### config.mk
export PLATFORM = ihp-sg13g2
export DESIGN_NAME = crossbar_column
export DESIGN_NICKNAME = d
export VERILOG_FILES = /design/src/rtl/crossbar_column.sv
export SDC_FILE = /design/constraint.sdc
export NUM_CORES = 1
export LEC_CHECK = 0
export ABC_AREA = 1
export BUFFER_PORTS_ARGS = -buffer_cell sg13g2_buf_4
export CAP_MARGIN = 20
export CORE_UTILIZATION = 35
export DETAILED_ROUTE_END_ITERATION = 6
export HOLD_SLACK_MARGIN = 0.15
export PLACE_DENSITY = 0.65
export RECOVER_POWER = 25
export SYNTH_ARGS = -nofsm -noshare
export SYNTH_HDL_FRONTEND = slang
export SYNTH_SLANG_ARGS = --single-unit
### constraint.sdc
create_clock -name i_clk -period 1.8 [get_ports i_clk]
set_clock_uncertainty 0.2 [all_clocks]
set_input_delay 0.36 -clock i_clk [delete_from_list [all_inputs] [get_ports i_clk]]
set_output_delay 0.36 -clock i_clk [all_outputs]
set_load 0.02 [all_outputs]
### src/rtl/crossbar_column.sv
// Egress-side column of the crossbar: round-robin packet arbitration among N requesters,
// one-hot grant held for the packet, and a single registered AXI-Stream output stage.
module crossbar_column #(
    parameter int P_CROSSBAR_N = 4
) (
    input  logic                       i_clk,
    input  logic                       i_rst,
    input  logic [P_CROSSBAR_N-1:0]    i_trans_req,
    output logic [P_CROSSBAR_N-1:0]    o_trans_grant,
    input  logic [P_CROSSBAR_N-1:0]    s_axis_rx_tvalid,
    input  logic [P_CROSSBAR_N*64-1:0] s_axis_rx_tdata,
    input  logic [P_CROSSBAR_N-1:0]    s_axis_rx_tlast,
    input  logic [P_CROSSBAR_N*8-1:0]  s_axis_rx_tkeep,
    input  logic [P_CROSSBAR_N-1:0]    s_axis_rx_tuser,
    output logic [P_CROSSBAR_N-1:0]    s_axis_rx_tready,
    output logic                       m_axis_tx_tvalid,
    output logic [63:0]                m_axis_tx_tdata,
    output logic                       m_axis_tx_tlast,
    output logic [7:0]                 m_axis_tx_tkeep,
    output logic                       m_axis_tx_tuser,
    input  logic                       m_axis_tx_tready
);

    localparam int N = P_CROSSBAR_N;
    localparam int W = $clog2(N);

    typedef enum logic {IDLE, BUSY} state_t;

    state_t         state_q;
    logic [N-1:0]   grant_q;
    logic [W-1:0]   sel_idx_q;
    logic [W-1:0]   rr_ptr_q;
    logic           tvalid_q;
    logic [63:0]    tdata_q;
    logic           tlast_q;
    logic [7:0]     tkeep_q;
    logic           tuser_q;

    logic [W-1:0]   sel_d;
    logic [W-1:0]   cand;
    logic           found;
    logic           ready_int;
    logic           in_hs;
    logic           out_hs;

    logic [63:0]    rx_tdata_arr [N];
    logic [7:0]     rx_tkeep_arr [N];

    generate
        for (genvar gi = 0; gi < N; gi++) begin : g_lane
            assign rx_tdata_arr[gi]     = s_axis_rx_tdata[gi*64 +: 64];
            assign rx_tkeep_arr[gi]     = s_axis_rx_tkeep[gi*8 +: 8];
            assign s_axis_rx_tready[gi] = ready_int & grant_q[gi];
        end
    endgenerate

    // Search upward from the input after the last one served, so it gets lowest priority.
    always_comb begin
        sel_d = rr_ptr_q;
        found = 1'b0;
        cand  = '0;
        for (int k = 1; k <= N; k++) begin
            cand = W'((int'(rr_ptr_q) + k) % N);
            if (!found && i_trans_req[cand]) begin
                found = 1'b1;
                sel_d = cand;
            end
        end
    end

    assign ready_int = (state_q == BUSY) && (!tvalid_q || m_axis_tx_tready);
    assign in_hs     = ready_int && s_axis_rx_tvalid[sel_idx_q];
    assign out_hs    = tvalid_q && m_axis_tx_tready;

    always_ff @(posedge i_clk or negedge i_rst) begin
        if (!i_rst) begin
            state_q   <= IDLE;
            grant_q   <= '0;
            sel_idx_q <= '0;
            rr_ptr_q  <= W'(N - 1);
            tvalid_q  <= 1'b0;
            tdata_q   <= '0;
            tlast_q   <= 1'b0;
            tkeep_q   <= '0;
            tuser_q   <= 1'b0;
        end else begin
            case (state_q)
                IDLE: begin
                    if (found) begin
                        grant_q   <= {{(N-1){1'b0}}, 1'b1} << sel_d;
                        sel_idx_q <= sel_d;
                        state_q   <= BUSY;
                    end
                end
                BUSY: begin
                    if (in_hs && s_axis_rx_tlast[sel_idx_q]) begin
                        rr_ptr_q <= sel_idx_q;
                        grant_q  <= '0;
                        state_q  <= IDLE;
                    end
                end
                default: state_q <= IDLE;
            endcase

            // A simultaneous in/out handshake keeps tvalid high and loads the new beat.
            if (in_hs) begin
                tvalid_q <= 1'b1;
                tdata_q  <= rx_tdata_arr[sel_idx_q];
                tkeep_q  <= rx_tkeep_arr[sel_idx_q];
                tlast_q  <= s_axis_rx_tlast[sel_idx_q];
                tuser_q  <= s_axis_rx_tuser[sel_idx_q];
            end else if (out_hs) begin
                tvalid_q <= 1'b0;
            end
        end
    end

    assign o_trans_grant    = grant_q;
    assign m_axis_tx_tvalid = tvalid_q;
    assign m_axis_tx_tdata  = tdata_q;
    assign m_axis_tx_tlast  = tlast_q;
    assign m_axis_tx_tkeep  = tkeep_q;
    assign m_axis_tx_tuser  = tuser_q;

endmodule

### ihp-sg13g2_excerpts/config.mk
# Some lines of ihp-sg13g2/config.mk
# The design's config.mk overrides what is set with ?=.
export DONT_USE_CELLS += \
sg13g2_lgcp_1 \
sg13g2_sighold \
sg13g2_slgcp_1 \
sg13g2_dfrbp_2
export IO_PLACER_V ?= Metal2
export IO_PLACER_H ?= Metal3
export CORE_MARGIN ?= 17.5
export PLACE_DENSITY ?= 0.65
export MIN_ROUTING_LAYER    ?= Metal2
export MAX_ROUTING_LAYER    ?= Metal5
### ihp-sg13g2_excerpts/tech.lef
# Some lines of ihp-sg13g2/lef/sg13g2_tech.lef
LAYER Metal1
  TYPE ROUTING ;
  DIRECTION HORIZONTAL ;
  PITCH 0.42 ;
  WIDTH 0.16 ;
END Metal1
LAYER Metal2
  TYPE ROUTING ;
  DIRECTION VERTICAL ;
  PITCH 0.48 ;
  WIDTH 0.20 ;
END Metal2
LAYER Metal3
  TYPE ROUTING ;
  DIRECTION HORIZONTAL ;
  PITCH 0.42 ;
  WIDTH 0.20 ;
END Metal3
LAYER Metal4
  TYPE ROUTING ;
  DIRECTION VERTICAL ;
  PITCH 0.48 ;
  WIDTH 0.20 ;
END Metal4
LAYER Metal5
  TYPE ROUTING ;
  DIRECTION HORIZONTAL ;
  PITCH 0.42 ;
  WIDTH 0.20 ;
END Metal5
# Some lines of ihp-sg13g2/lef/sg13g2_stdcell.lef
SITE CoreSite
  CLASS CORE ;
  SIZE 0.48 BY 3.78 ;
END CoreSite
### ihp-sg13g2_excerpts/setRC.tcl
# Some lines of ihp-sg13g2/setRC.tcl
# kohm/um and pF/um, for estimates until the routed wires are extracted.
set_layer_rc -layer Metal2 -resistance 2.53519E-03 -capacitance 1.69121E-04
set_layer_rc -layer Metal3 -resistance 1.54329E-03 -capacitance 1.82832E-04
set_layer_rc -layer Metal4 -resistance 6.31424E-04 -capacitance 1.66454E-04
set_layer_rc -layer Metal5 -resistance 6.84051E-04 -capacitance 8.57431E-05
set_wire_rc -signal -resistance 2.07259E-03 -capacitance 1.73072E-04
set_wire_rc -clock -resistance 2.48603E-03 -capacitance 1.44812E-04
### ihp-sg13g2_excerpts/cells.lib
/* Excerpt of the cell library that the flow read, with its values unchanged. It holds, for a
   selection of cell families, the type with the most instances after synthesis of run 1. It also
   covers part of the worst setup path after layout of run 1. Delay tables are given for some arcs
   of that path. Where several tables fit an arc's edges, the slowest sets its delay; tables that
   set no delay on this path are left out. Further tables are examples, with their first few index
   points only. Other cells, attributes and tables are omitted. */
/* ihp-sg13g2/lib/sg13g2_stdcell_typ_1p20V_25C.lib */
library (sg13g2_stdcell_typ_1p20V_25C) {
  delay_model : table_lookup;
  capacitive_load_unit (1,pf);
  leakage_power_unit : "1pW";
  time_unit : "1ns";
  voltage_unit : "1V";
  nom_temperature : 25;
  nom_voltage : 1.2;
  operating_conditions (sg13g2_stdcell_typ_1p20V_25C) {
    process : 1;
    temperature : 25;
    voltage : 1.2;
  }
  power_lut_template (POWER_7x7ds1) {
    variable_1 : input_transition_time;
    variable_2 : total_output_net_capacitance;
  }
  lu_table_template (TIMING_DELAY_7x7ds1) {
    variable_1 : input_net_transition;
    variable_2 : total_output_net_capacitance;
  }
  cell (sg13g2_dfrbpq_1) {
    area : 48.9888;
    pin (Q) {
      direction : "output";
      function : "IQ";
      timing () {
        related_pin : "CLK";
        timing_sense : non_unate;
        timing_type : rising_edge;
        cell_fall (TIMING_DELAY_7x7ds1) {
          index_1 ("0.0186, 0.0966, 0.174, 0.3294, 0.6408, 1.263, 2.5074");
          index_2 ("0.001, 0.0234, 0.039, 0.0648, 0.108, 0.18, 0.3");
          values ( \
            "0.154285, 0.209118, 0.243731, 0.300859, 0.396453, 0.555453, 0.820278", \
            "0.191894, 0.246853, 0.281603, 0.338701, 0.434144, 0.593605, 0.857955", \
            "0.217177, 0.272107, 0.306819, 0.363899, 0.459339, 0.618299, 0.883161", \
            "0.253708, 0.308658, 0.343414, 0.400468, 0.495945, 0.654813, 0.919667", \
            "0.304544, 0.359502, 0.394272, 0.451322, 0.546755, 0.705678, 0.97054", \
            "0.373717, 0.428682, 0.463415, 0.520528, 0.615938, 0.774976, 1.03977", \
            "0.460282, 0.51517, 0.549932, 0.607023, 0.702482, 0.861511, 1.12629" \
          );
        }
      }
    }
    pin (CLK) {
      direction : "input";
      capacitance : 0.00276968;
      rise_capacitance : 0.00296935;
      fall_capacitance : 0.00253673;
    }
    pin (D) {
      direction : "input";
      capacitance : 0.00141962;
      rise_capacitance : 0.00140953;
      fall_capacitance : 0.00142972;
    }
    pin (RESET_B) {
      direction : "input";
      capacitance : 0.00508666;
      rise_capacitance : 0.00509659;
      fall_capacitance : 0.00507838;
    }
    ff (IQ,IQN) {
      clear : "RESET_B'";
      clocked_on : "CLK";
      next_state : "D";
    }
  }
  cell (sg13g2_inv_1) {
    area : 5.4432;
    cell_leakage_power : 63.0032;
    pin (Y) {
      direction : "output";
      function : "!(A)";
    }
    pin (A) {
      direction : "input";
      capacitance : 0.00286745;
      rise_capacitance : 0.0029192;
      fall_capacitance : 0.00281571;
    }
  }
  cell (sg13g2_nor2_1) {
    area : 7.2576;
    cell_leakage_power : 82.9235;
    pin (Y) {
      direction : "output";
      function : "!(A+B)";
    }
    pin (A) {
      direction : "input";
      capacitance : 0.00304068;
      rise_capacitance : 0.00301218;
      fall_capacitance : 0.00306918;
    }
    pin (B) {
      direction : "input";
      capacitance : 0.00291906;
      rise_capacitance : 0.00299277;
      fall_capacitance : 0.00284534;
    }
  }
  cell (sg13g2_o21ai_1) {
    area : 9.072;
    cell_leakage_power : 126.64;
    pin (Y) {
      direction : "output";
      function : "!((A1+A2)*B1)";
      timing () {
        related_pin : "B1";
        timing_sense : negative_unate;
        timing_type : combinational;
        when : "(!A1 * A2)";
        cell_rise (TIMING_DELAY_7x7ds1) {
          index_1 ("0.0186, 0.0966, 0.174, 0.3294, 0.6408, 1.263, 2.5074");
          index_2 ("0.001, 0.0234, 0.039, 0.0648, 0.108, 0.18, 0.3");
          values ( \
            "0.0262113, 0.103863, 0.156151, 0.242507, 0.386914, 0.627693, 1.0289", \
            "0.049992, 0.147256, 0.200681, 0.287231, 0.43188, 0.672791, 1.0747", \
            "0.0625123, 0.18345, 0.241251, 0.329751, 0.474512, 0.715363, 1.11694", \
            "0.0802571, 0.241576, 0.311932, 0.411152, 0.56194, 0.803997, 1.20556", \
            "0.103777, 0.328262, 0.421662, 0.547293, 0.722422, 0.979961, 1.38616", \
            "0.13537, 0.446501, 0.576663, 0.744918, 0.972709, 1.28196, 1.72688", \
            "0.176977, 0.604649, 0.788552, 1.02673, 1.33513, 1.7471, 2.29607" \
          );
        }
      }
      internal_power () {
        related_pin : "B1";
        rise_power (POWER_7x7ds1) {
          index_1 ("0.0186, 0.0966");
          index_2 ("0.001, 0.0234");
          values ( \
            "0.00172614, 0.00224959", \
            "0.00156982, 0.00200902" \
          );
        }
      }
    }
    pin (A1) {
      direction : "input";
      capacitance : 0.00337155;
      rise_capacitance : 0.00346418;
      fall_capacitance : 0.00327892;
    }
    pin (A2) {
      direction : "input";
      capacitance : 0.0033406;
      rise_capacitance : 0.00352754;
      fall_capacitance : 0.00315366;
    }
    pin (B1) {
      direction : "input";
      capacitance : 0.00320963;
      rise_capacitance : 0.00329962;
      fall_capacitance : 0.00311964;
    }
  }
}
; ---- Yosys cells after proc, flatten, opt, wreduce, memory -nomap -nowiden
; Cells that the tools add are included.
[totals]
reg_bits = 84
in_bits = 307
out_inout_bits = 83
word_cells = 80
[op_classes]
n_addsub = 4
n_lt_le_gt_ge = 6
eq_ne = 2
shifts = 1
muxes = 36
n_bitwise = 6
n_reduce_logical = 16
[ops]
columns = cell, count
row1 = 64-bit binary-select mux with 2-bit select, 1
row2 = 64-bit 2-to-1 mux, 2
row3 = 8-bit binary-select mux with 2-bit select, 1
row4 = 8-bit 2-to-1 mux, 2
row5 = "2-bit by 3-bit < comparator with 1-bit output, second input constant", 5
row6 = 1-bit 2-to-1 mux, 15
row7 = 1-bit binary-select mux with 2-bit select, 7
row8 = 2-bit 2-to-1 mux, 4
row9 = 4-bit 2-to-1 mux, 2
row10 = 4-bit case mux with 2 select lines, 1
row11 = 1-bit logical AND, 7
row12 = 2-bit AND reduction, 3
row13 = "2-bit by 1-bit adder with 2-bit output, second input constant", 2
row14 = "2-bit adder, second input constant", 2
row15 = 1-bit AND, 4
row16 = 1-bit zero test, 4
row17 = "1-bit by 2-bit left shift with 4-bit output, first input constant", 1
row18 = "3-bit >= comparator, second input constant", 1
row19 = 2-bit inverter with 3-bit output, 1
row20 = "2-bit by 1-bit inequality test with 1-bit output, second input constant", 1
row21 = "2-bit inequality test, second input constant", 1
row22 = 1-bit case mux with 2 select lines, 1
row23 = 2-bit nonzero test, 1
row24 = 1-bit logical OR, 1
row25 = 1-bit inverter, 1

; ---- Depth between registers and ports, before layout
; Gate-level depths: netlist of run 1.
[logic_depth]
word_depth = 16
depth_mapped = 11

; ---- Worst setup path before layout of run 1
; No wires, ideal clock.
[synth_path]
path_type = input port to flip-flop
start = input port s_axis_rx_tvalid[2]
end = register tdata_q[33] (netlist: m_axis_tx_tdata[33])
setup_ps = 122
t_arrival_ps = 1095
required_time_ps = 1478
slack_ps = 383
path_stages = 9
path_buffers = 3
cell_sequence = inv_1 -> a21oi_1 -> o21ai_1 -> o21ai_1 -> and2_1 -> buf_2 -> buf_8 -> buf_4 -> mux2_1
[synth_between]
elab_chain_cells = 3
[synth_rtl]
columns = item, line_no
row1 = "start, declared", 10  ; input logic [P_CROSSBAR_N-1:0] s_axis_rx_tvalid,
row2 = 1-bit binary-select mux with 2-bit select, 72  ; assign in_hs = ready_int && s_axis_rx_tvalid[sel_idx_q];
row3 = 1-bit 2-to-1 mux (implied by the code), 72
row4 = 1-bit logical AND, 72
row5 = "end signal, assigned", 108  ; tdata_q <= rx_tdata_arr[sel_idx_q];
row6 = "end, declared", 34  ; logic [63:0] tdata_q;
; No other way between the ends. The select of a mux whose other input is x is not followed.
; A chain may end at the register's enable or synchronous reset.

; ---- Worst setup path after layout of run 1
[layout_path]
start = register sel_idx_q[0]
end = register tkeep_q[2] (netlist: m_axis_tx_tkeep[2])
[layout_between]
elab_chain_cells = 4
word_cells_on_any_way = 7
[layout_rtl]
columns = item, line_no
row1 = "start, declared", 31  ; logic [W-1:0] sel_idx_q;
row2 = "start signal, assigned", 91  ; sel_idx_q <= sel_d;
row3 = 2-bit inverter with 3-bit output (implied by the code), 109  ; tkeep_q <= rx_tkeep_arr[sel_idx_q];
row4 = 8-bit binary-select mux with 2-bit select, 109
row5 = 8-bit 2-to-1 mux (implied by the code) (2 in a row), 109
row6 = "end signal, assigned", 109
row7 = "end, declared", 36  ; logic [7:0] tkeep_q;
; Several ways; a longest one is shown, not always the timed one. The select of a mux whose other input is x is not followed.

; ---- Use of the excerpt's cells after synthesis of run 1
[synth_cells_by_type]
columns = lib_cell, count, area_um2
row1 = o21ai_1, 233, 2113.8
row2 = nor2_1, 85, 616.9
row3 = inv_1, 85, 462.7
row4 = dfrbpq_1, 84, 4115.1
row5 = other types (23), 259, 3026.4
row6 = all cells, 746, 10334.8

; ---- Slew, load and delay along the final worst setup path of run 1
; Extracted parasitics: loads include the wires, and delays are computed at the effective capacitance, not at the whole load.
[layout_path_start]
path_type = flip-flop to flip-flop
launch_clk_at_ns = 0.2932
[layout_path_arcs]
columns = lib_cell, arc, edges, wire_delay_in_ns, input_slew_ns, fanout, load_pF, cell_delay_ns
row1 = dfrbpq_1, CLK -> Q, rise -> fall, 0.0000, 0.0280, 5, 0.0285, 0.2249
row2 = inv_4, A -> Y, fall -> rise, 0.0003, 0.0930, 8, 0.0393, 0.0690
row3 = buf_8, A -> X, rise -> rise, 0.0003, 0.0584, 7, 0.0456, 0.0919
row4 = buf_1, A -> X, rise -> rise, 0.0018, 0.0363, 8, 0.0362, 0.1586
row5 = buf_2, A -> X, rise -> rise, 0.0007, 0.1531, 6, 0.0269, 0.1520
row6 = a21oi_1, A1 -> Y, rise -> fall, 0.0003, 0.0674, 1, 0.0042, 0.0725
row7 = o21ai_1, B1 -> Y, fall -> rise, 0.0000, 0.0538, 1, 0.0042, 0.0492
row8 = o21ai_1, B1 -> Y, rise -> fall, 0.0000, 0.0784, 1, 0.0042, 0.0623
row9 = mux2_1, A1 -> X, fall -> fall, 0.0000, 0.0475, 1, 0.0024, 0.1133
row10 = dlygate4sd3_1, A -> X, fall -> fall, 0.0000, 0.0338, 1, 0.0025, 0.3727
[layout_capture]
t_arrival_ns = 1.6632
required_time_ns = 1.7758
slack_ns = 0.1126

==> results of run 1 <==
## cell families after synthesis
kind of cell    after synthesis
simple gates                126
compound gates              314
buf+inv                     146
flops                        84
mux                          73
xor+xnor                      3
## worst register-to-register path, stage delays in order, from the launching register on
cell,delay [ps]
dfrbpq_1,220
inv_4,70
buf_8,90
buf_1,160
buf_2,150
a21oi_1,70
o21ai_1,50
o21ai_1,60
mux2_1,110
dlygate4sd3_1,370
## per-stage QoR
stage	cells	worst slack, ps	hold WS, ps	instance area [um^2]	total power, mW
after floorplan	746	383.1	70.98	10330	7.848
after global placement	1180	182.4	78.76	16380	10.39
after detailed placement	1180	158.5	95.61	16380	10.46
after CTS	1302	58.38	150.2	18710	13.50
after global routing	1302	3.464	151.1	18400	13.98
final	1302	112.6	167.9	18400	13.20
## registers in the layout (all words and copies together) (netlist names)
name and flops:
m_axis_tx_tvalid 1, m_axis_tx_tuser 1, rr_ptr_q 2, m_axis_tx_tkeep 8
sel_idx_q 2, m_axis_tx_tlast 1, state_q 1, o_trans_grant 4
m_axis_tx_tdata 64
## per-layer routing
layer / up-vias / part of all wire, %
Metal1: 3697 / -
Metal2: 3127 / 53
Metal3: 104 / 45
Metal4: 2 / 1.8
Metal5: - / 0.039
## final timing paths
check	from	to	slack [ps]	cells past startpoint
hold / removal	state_q	state_q	170	2
setup / recovery	sel_idx_q[0]	m_axis_tx_tkeep[2]	110	9
hold reg to reg	state_q	state_q	170	2
min in group asynchronous	i_rst	o_trans_grant[0]	560	2
max in group asynchronous	i_rst	m_axis_tx_tdata[33]	280	4
setup reg to reg	sel_idx_q[0]	m_axis_tx_tkeep[2]	110	9
## timing repair
item / in CTS / in global routing
endpoints found under the hold margin: 88 / 0
hold buffers: 93 / 0
gates resized for setup: 0 / 2
setup endpoints to repair: 0 / 2
## synth_stat cells, drive strengths merged
library cell	n
nand2	24
nand2b	2
nor2	86
nor3	4
inv	87
nand4	1
nor2b	2
buf	59
dfrbpq	84
xnor2	3
a21o	1
and2	7
mux2	73
o21ai	233
a22oi	1
a21oi	79
## power by group
group	internal, mW	switching (mW)
clock network	1.35	0.612
logic	3.76	3.30
registers	3.88	0.296
total	8.99	4.21
## cell type report
type / count / area share, %
Clock buffer: 17 / 4.073
Clock inverter: 12 / 0.3550
Inverter: 87 / 2.613
Multi-Input combinational cell: 516 / 28.29
Sequential cell: 84 / 22.37
Timing Repair Buffer: 586 / 42.30
==> results.md, run 1 <==
* Post-route DRC at 0
* GRT busiest layer: Metal2
* Post-layout nets at 1599
* Metal4 wire len at 646 um
* Largest family of logic cells by synthesized area: compound AO/OA/AOI/OAI gates
* Num Clock Sinks at between 80 and 90
* Slew Limit Headroom at 89.07%
* Die Y at 206.8 um
* Max-slew violations at 0
* DP Wirelength at 29.43 mm
* CP cell instances: inv_4 > buf_8 > buf_1 > buf_2 > a21oi_1 > o21ai_1 > o21ai_1 > mux2_1 > dlygate4sd3_1
* Max VDD drop at 0.007657 V
* FILL cells at ~1500
* Final WL at 35.45 mm
* Number of routed nets with antenna violations at 0
* Worst-Skew Late Latency at 290 ps
* First-pass GRT wire length at ~52 mm
* Metal3 wire len at 15.88 mm
* DR vias at about 6900
* Gr usage total at between 10% and 20%
* GRT overflow at 0
* N_diodes at 0
* Xor/xnor share of the synthesized area at 0.4213%
* Htree depth at 4
* Vias in the first global route at approximately 7400
* Chip width at around 210 um
* Yosys top cell area share at 39.82%
* Crit path buffers/inverters at 5
* Final setup viols at 0
* Mapped Cells at between 700 and 800
* Routing usage on Metal4 at 0%
* CP most frequent cell: o21ai_1
* Tmin final at approximately 1700 ps
* Worst Path Arrival at 1660 ps
* Worst path max stage delay at 370 ps
* Cell Pwr Density at 717.5 mW/mm^2
* Number of DRC markers in iteration 0 at 255
* Area growth syn-to-layout at 78.02%
* WL Metal2 at 18.90 mm
* Crit share post-route at 93.74%
* Hold Path Class: reg -> reg
* Complex-gate fraction of the synthesized area at 27.67%
* Core outline area at 0.02915 mm^2
* Static leakage at roughly 850 nW
* Failing checks: fanout limit
* Mapped Area at 0.01033 mm^2
* Yosys cell types at 27
* Critical Path RT at around 1800 ps
* PortBufs at 389
* CP Max Fanout at 8
* N_taps at 0
* Metal2 global-route usage at 26.80%
* Clock Path Buffers at 2
* Most frequent cells in the layout: buf_4, o21ai_1, buf_1
* Delay-heaviest family, CP: buffers and inverters
* Clock transition at path regs at 30 ps
* Post-CTS Setup Bufs at 0
* Crit path kind: reg -> reg
* Drt wl/cell at 27.22 um
* CTS root buf: buf_8
* Syn Area/Cell at 13.85 um^2
* CTS Buf Count at 17
* Status: complete, but fails checks
* Max-fanout violation count at 1
* Max Cap Viol at 0
* Initial Utilization at a little over a third
* Synthesized Nets at approximately 1100
* Share of layout cells above drive strength 1 at 30.49%
* Layout Utilization at around 63%
* Simple-gate portion of the synthesized area at 9.445%
* Most common cell after layout, fill and taps aside: buf_4
* Tightest Pin Transition at 274.1 ps
* IO Count at 390
* Ys Warns at 1
* Multi-input logic area at 0.005206 mm^2
* # rows at 45
* Register area at 0.004115 mm^2
* Synth top area cells: dfrbpq_1, o21ai_1, mux2_1, a21oi_1, nor2_1
* Placer congestion estimate at around 0.60
* Max Clk Rate at around 0.6 GHz
* Yosys reg bits at 84
* Fin Setup TNS at 0 ps
* Vias per Instance at 5.323
* Largest net degree at the start of global routing at 17
* CP Launch Type: flip-flop
* Die area at 0.04278 mm^2
* Initial antenna violation count at 0
* RSZ-0062 raised after global routing: no
* Post-synth top area cell: dfrbpq_1
* Share of synthesized area spent on multiplexers at 12.82%
* Final hold violations at 0
* Slowest cell on the critical path: dlygate4sd3_1
* Metal3 usage at 17.39%
* Seq/Total Area, Yosys at roughly 40%
* Crit path capture type: flip-flop
* CTS tree: built
* Initial DRT Pass Iterations at 5
Note: power is estimated with default switching activity, not from simulation.
==> run 2: changes to the inputs <==
--- a/config.mk
+++ b/config.mk
@@ -11,7 +11,7 @@
 export CORE_UTILIZATION = 35
 export DETAILED_ROUTE_END_ITERATION = 6
 export HOLD_SLACK_MARGIN = 0.15
-export PLACE_DENSITY = 0.65
+export PLACE_DENSITY = 0.63
 export RECOVER_POWER = 25
 export SYNTH_ARGS = -nofsm -noshare
 export SYNTH_HDL_FRONTEND = slang
==> results.md, run 2 (same netlist as run 1, synthesis figures left out) <==
* Fin Setup TNS at 0 ps (unchanged)
* FILL cells at 1579 (+2.3%)
* Critical Path RT at 1780 ps (about the same)
* Status: complete, but fails checks
* Post-route DRC at 0 (unchanged)
* Core outline area at 0.02915 mm^2 (unchanged)
* Area growth syn-to-layout at 78.27%
* CP cell instances: inv_1 > a21oi_1 > o21ai_1 > o21ai_1 > and2_1 > buf_4 > a21o_1 > dlygate4sd3_1
* Crit path capture type: flip-flop
* Register area at 0.004115 mm^2 (unchanged)
* CTS tree: built
* Htree depth at 4 (unchanged)
* Die Y at 206.8 um (unchanged)
* N_diodes at 0 (unchanged)
* Max Clk Rate at 0.5976 GHz (+0.84%)
* Static leakage at 844.5 nW (-0.89%)
* Chip width at 206.8 um (unchanged)
* Layout Utilization at 63.21% (+0.087 points)
* Smallest hold slack at 168.4 ps (+0.5800 ps)
* Worst-Skew Late Latency at 300 ps (about the same)
* N_taps at 0 (unchanged)
* Post-Place Worst Slack at 135.0 ps (-23.54 ps)
* Largest net degree at the start of global routing at 17 (unchanged)
* CP Launch Type: flip-flop
* Max-slew violations at 0 (unchanged)
* Worst path max stage delay at 370 ps (about the same)
* Gr usage total at 11.03% (+0.22 points)
* Cell Pwr Density at 719.9 mW/mm^2 (+0.34%)
* # rows at 45 (unchanged)
* Tightest Pin Transition at 232.0 ps (-42.02 ps)
* Post-layout nets at 1601 (+0.13%)
* DP Wirelength at 29.54 mm (+0.38%)
* Die area at 0.04278 mm^2 (unchanged)
* Worst setup margin at 126.7 ps (+14.08 ps)
* Initial DRT Pass Iterations at 4 (-1)
* Number of routed nets with antenna violations at 0 (unchanged)
* Initial antenna violation count at 0 (unchanged)
* Final setup viols at 0 (unchanged)
* Failing checks: fanout limit
* Slew Limit Headroom at 90.75% (+1.7 points)
* Initial Utilization at 35.46% (unchanged)
* Drt wl/cell at 27.32 um (+0.34%)
* Slowest cell on the critical path: dlygate4sd3_1
* Design area at 0.01842 mm^2 (+0.14%)
* Final std cells w/o fill at 1304 (+0.15%)
* Multi-input logic area at 0.005204 mm^2 (about the same)
* First-pass GRT wire length at 52.96 mm (+1.7%)
* Tmin final at 1673 ps (-14.08 ps)
* Vias in the first global route at 7474 (+1.3%)
* Total Power at 13.26 mW (+0.48%)
* Most common cell after layout, fill and taps aside: buf_4
* Crit path kind: reg -> reg
* Share of layout cells above drive strength 1 at 31.06% (+0.57 points)
* CTS Buf Count at 17 (unchanged)
* GRT overflow at 0 (unchanged)
* Num Clock Sinks at 84 (unchanged)
* CP Max Fanout at 8 (unchanged)
* Final hold violations at 0 (unchanged)
* DR vias at 6921 (-0.13%)
* IO Count at 390 (unchanged)
* CP most frequent cell: o21ai_1
* Crit share post-route at 92.96% (-0.78 points)
* Hold Path Class: in -> reg
* Max-fanout violation count at 1 (unchanged)
* Max VDD drop at 0.008881 V (+16%)
* Largest register FFs at 64 (unchanged)
* Number of DRC markers in iteration 0 at 305 (+20%)
* Max Cap Viol at 0 (unchanged)
* Dpl cell area at 0.01639 mm^2 (about the same)
* Most frequent cells in the layout: buf_4, o21ai_1, buf_1
* Placed cells at 1187 (+0.59%)
* Placer congestion estimate at 0.6021 (+0.27%)
* Clock Path Buffers at 2 (unchanged)
* Clock transition at path regs at 30 ps (about the same)
* Final WL at 35.62 mm (+0.49%)
* RSZ-0062 raised after global routing: no
* Vias per Instance at 5.308 (-0.28%)
* CTS root buf: buf_8
* PortBufs at 389 (unchanged)
* Worst Path Arrival at 1650 ps (about the same)
==> run 2: cell types whose count changed in the layout (fill, tap and decap cells not counted), sizes merged <==
cell	before	now
buf	510	517
dlygate4sd3	93	88
==> run 2: routing by layer <==
layer   part of all wire [%]  vias to the layer above  track usage [%]  routed length [um]
Metal4                   1.1                        4                0                 405
Metal2                    54                     3140            26.99               19150
Metal1                     -                     3697                -                   -
Metal5                 0.042                        -                0                  15
Metal3                    45                       80            18.02               16050
==> run 2: repair_timing <==
action | in CTS | in global routing
resized for setup | 0 | 0
endpoints found under the hold margin | 83 | 0
setup buffers | 0 | 0
hold buffers | 88 | 0
==> run 2: critical path, delay by kind of cell (launching register included) <==
kind                   cells  cell delay (ps)
buffers and inverters      3              680
AOI/OAI and AO/OA          4              310
DFF                        1              180
and+or+nand+nor            1              180
==> run 2: power by group <==
group	switching [mW]	internal, mW	total [mW]
sequential	0.302	3.88	4.19
clock	0.612	1.35	1.96
combinational	3.33	3.79	7.12
==> run 2: cell type report <==
type	count	area share [%]
Sequential cell	84	22.34
Inverter	87	2.610
Clock buffer	17	4.067
Clock inverter	12	0.3545
Multi-Input combinational cell	516	28.25
Timing Repair Buffer	588	42.39
==> run 2: worst paths after layout <==
kind                                      from             endpoint  slack [ps]  cells after the start
setup / recovery                  sel_idx_q[1]     m_axis_tx_tvalid         130                      8
hold / removal             s_axis_rx_tkeep[26]   m_axis_tx_tkeep[2]         170                      4
setup reg to reg                  sel_idx_q[1]     m_axis_tx_tvalid         130                      8
hold reg to reg                        state_q     o_trans_grant[3]         180                      3
max in group asynchronous                i_rst  m_axis_tx_tdata[35]         280                      4
min in group asynchronous                i_rst          rr_ptr_q[0]         570                      2
==> run 3: changes to the inputs <==
--- a/config.mk
+++ b/config.mk
@@ -8,6 +8,7 @@
 export ABC_AREA = 1
 export BUFFER_PORTS_ARGS = -buffer_cell sg13g2_buf_4
 export CAP_MARGIN = 20
+export CORE_ASPECT_RATIO = 0.5
 export CORE_UTILIZATION = 35
 export DETAILED_ROUTE_END_ITERATION = 6
 export HOLD_SLACK_MARGIN = 0.15
==> results.md, run 3 (same netlist as run 1, synthesis figures left out) <==
* Largest net degree at the start of global routing at 9 (-8)
* Hold depth at 2 (-2)
* Final hold violations at 0 (unchanged)
* Total Power at 13.08 mW (-1.4%)
* FILL cells at 1494 (-5.4%)
* Worst Path Arrival at 1620 ps (-30 ps)
* Max-slew violations at 0 (unchanged)
* RSZ-0062 raised after global routing: no
* Clock Path Buffers at 3 (+1)
* Static leakage at 820.0 nW (-2.9%)
* First-pass GRT wire length at 56.95 mm (+7.5%)
* Initial antenna violation count at 0 (unchanged)
* Fin Setup TNS at 0 ps (unchanged)
* Chip width at 278.0 um (+34%)
* Die area at 0.04351 mm^2 (+1.7%)
* Slew Limit Headroom at 90.60% (-0.15 points)
* CTS Buf Count at 25 (+8)
* Drt wl/cell at 30.27 um (+11%)
* Layout Utilization at 63.60% (+0.39 points)
* Num Clock Sinks at 84 (unchanged)
* Number of routed nets with antenna violations at 0 (unchanged)
* DR vias at 7413 (+7.1%)
* Metal4 wire len at 1.642 mm (+310%)
* N_taps at 0 (unchanged)
* PortBufs at 389 (unchanged)
* Most frequent cells in the layout: buf_4, o21ai_1, buf_1
* Placer congestion estimate at 0.5313 (-12%)
* Most common cell after layout, fill and taps aside: buf_4
* Crit share post-route at 92.39% (-0.57 points)
* Final setup viols at 0 (unchanged)
* Largest register FFs at 64 (unchanged)
* CP Max Fanout at 8 (unchanged)
* Max-fanout violation count at 0 (-1)
* Crit path kind: reg -> reg
* WL Metal2 at 24.76 mm (+29%)
* Worst-Skew Late Latency at 280 ps (-20 ps)
* IO Count at 390 (unchanged)
* Vias in the first global route at 7483 (+0.12%)
* Vias per Instance at 5.715 (+7.7%)
* CTS tree: built
* Cell Pwr Density at 723.9 mW/mm^2 (+0.56%)
* CP Launch Type: flip-flop
* CTS root buf: buf_8
* Max Clk Rate at 0.6013 GHz (+0.62%)
* # rows at 31 (-31%)
* Share of layout cells above drive strength 1 at 30.76% (-0.29 points)
* Max Cap Viol at 0 (unchanged)
* Post-route DRC at 0 (unchanged)
* Gr usage total at 11.57% (+0.54 points)
* Area growth syn-to-layout at 74.79%
* Die Y at 156.5 um (-24%)
* GRT overflow at 0 (unchanged)
* Hold Path Class: reg -> reg
* Number of DRC markers in iteration 0 at 428 (+40%)
* Worst Reg-to-Reg Cells at 9 (+1)
* Post-layout nets at 1602 (+0.062%)
* Initial DRT Pass Iterations at 5 (+1)
* Max VDD drop at 0.01087 V (+22%)
* DP Wirelength at 33.22 mm (+12%)
* Metal3 wire len at 12.86 mm (-20%)
* Initial Utilization at 36.38% (+0.93 points)
* Htree depth at 4 (unchanged)
* Core outline area at 0.02840 mm^2 (-2.6%)
* Crit path capture type: flip-flop
* Clock transition at path regs at 30 ps (about the same)
* Status: completed
* N_diodes at 0 (unchanged)
* Tightest Pin Transition at 235.7 ps (+3.690 ps)
* Tmin final at 1663 ps (-10.32 ps)
* Critical Path RT at 1760 ps (-20 ps)
* Final WL at 39.26 mm (+10%)
run 3: where the power goes:
| part | internal, mW | switching (mW) |
|---|---|---|
| combinational | 3.53 | 3.38 |
| clock | 1.34 | 0.623 |
| sequential | 3.89 | 0.316 |
run 3: layer usage:
| metal | vias to the layer above | share of wire, % | GRT usage, % |
|---|---|---|---|
| Metal5 | - | 0 | 0 |
| Metal4 | 0 | 4.2 | 0.1535 |
| Metal3 | 229 | 33 | 14.21 |
| Metal2 | 3500 | 63 | 34.44 |
| Metal1 | 3684 | - | - |
run 3: critical path, stage by stage (launching register included):
cell and delay [ps]:
dfrbpq_2 240, inv_4 80, buf_8 90, buf_4 110
buf_2 120, buf_1 130, buf_2 130, o21ai_1 70
o21ai_1 220, mux2_1 150
run 3: final timing paths:
| path | startpoint | slack [ps] | endpoint |
|---|---|---|---|
| setup / recovery | sel_idx_q[0] | 140 | m_axis_tx_tdata[53] |
| hold / removal | rr_ptr_q[1] | 150 | rr_ptr_q[1] |
| setup reg to reg | sel_idx_q[0] | 140 | m_axis_tx_tdata[53] |
| hold reg to reg | rr_ptr_q[1] | 150 | rr_ptr_q[1] |
| max in group asynchronous | i_rst | 300 | m_axis_tx_tkeep[1] |
| min in group asynchronous | i_rst | 610 | m_axis_tx_tdata[41] |
run 3: area by class of cell:
type | count | area [um^2] | share of cell area (%)
Clock buffer | 25 | 763.9 | 4.229
Inverter | 87 | 480.8 | 2.662
Timing Repair Buffer | 581 | 7477 | 41.39
Sequential cell | 84 | 4117 | 22.79
Multi-Input combinational cell | 516 | 5204 | 28.81
Clock inverter | 4 | 21.77 | 0.1205
run 3: stage by stage:
step | area, um^2 | hold WS (ps) | setup WS [ps] | instances
finish | 18060 | 148.1 | 137.0 | 1297
global route | 18060 | 165.7 | 2.765 | 1297
CTS | 18400 | 150.8 | 4.035 | 1297
detailed placement | 16340 | 90.78 | -149.0 | 1190
global placement | 16330 | 85.40 | 105.7 | 1189
floorplan | 10330 | 70.98 | 383.1 | 746
run 3: repair_timing:
action	in CTS	in global routing
setup endpoints to repair	30	17
setup buffers	0	0
gates resized for setup	2	8
pin swaps	1	1
hold endpoints to repair	80	0
hold buffers	78	0
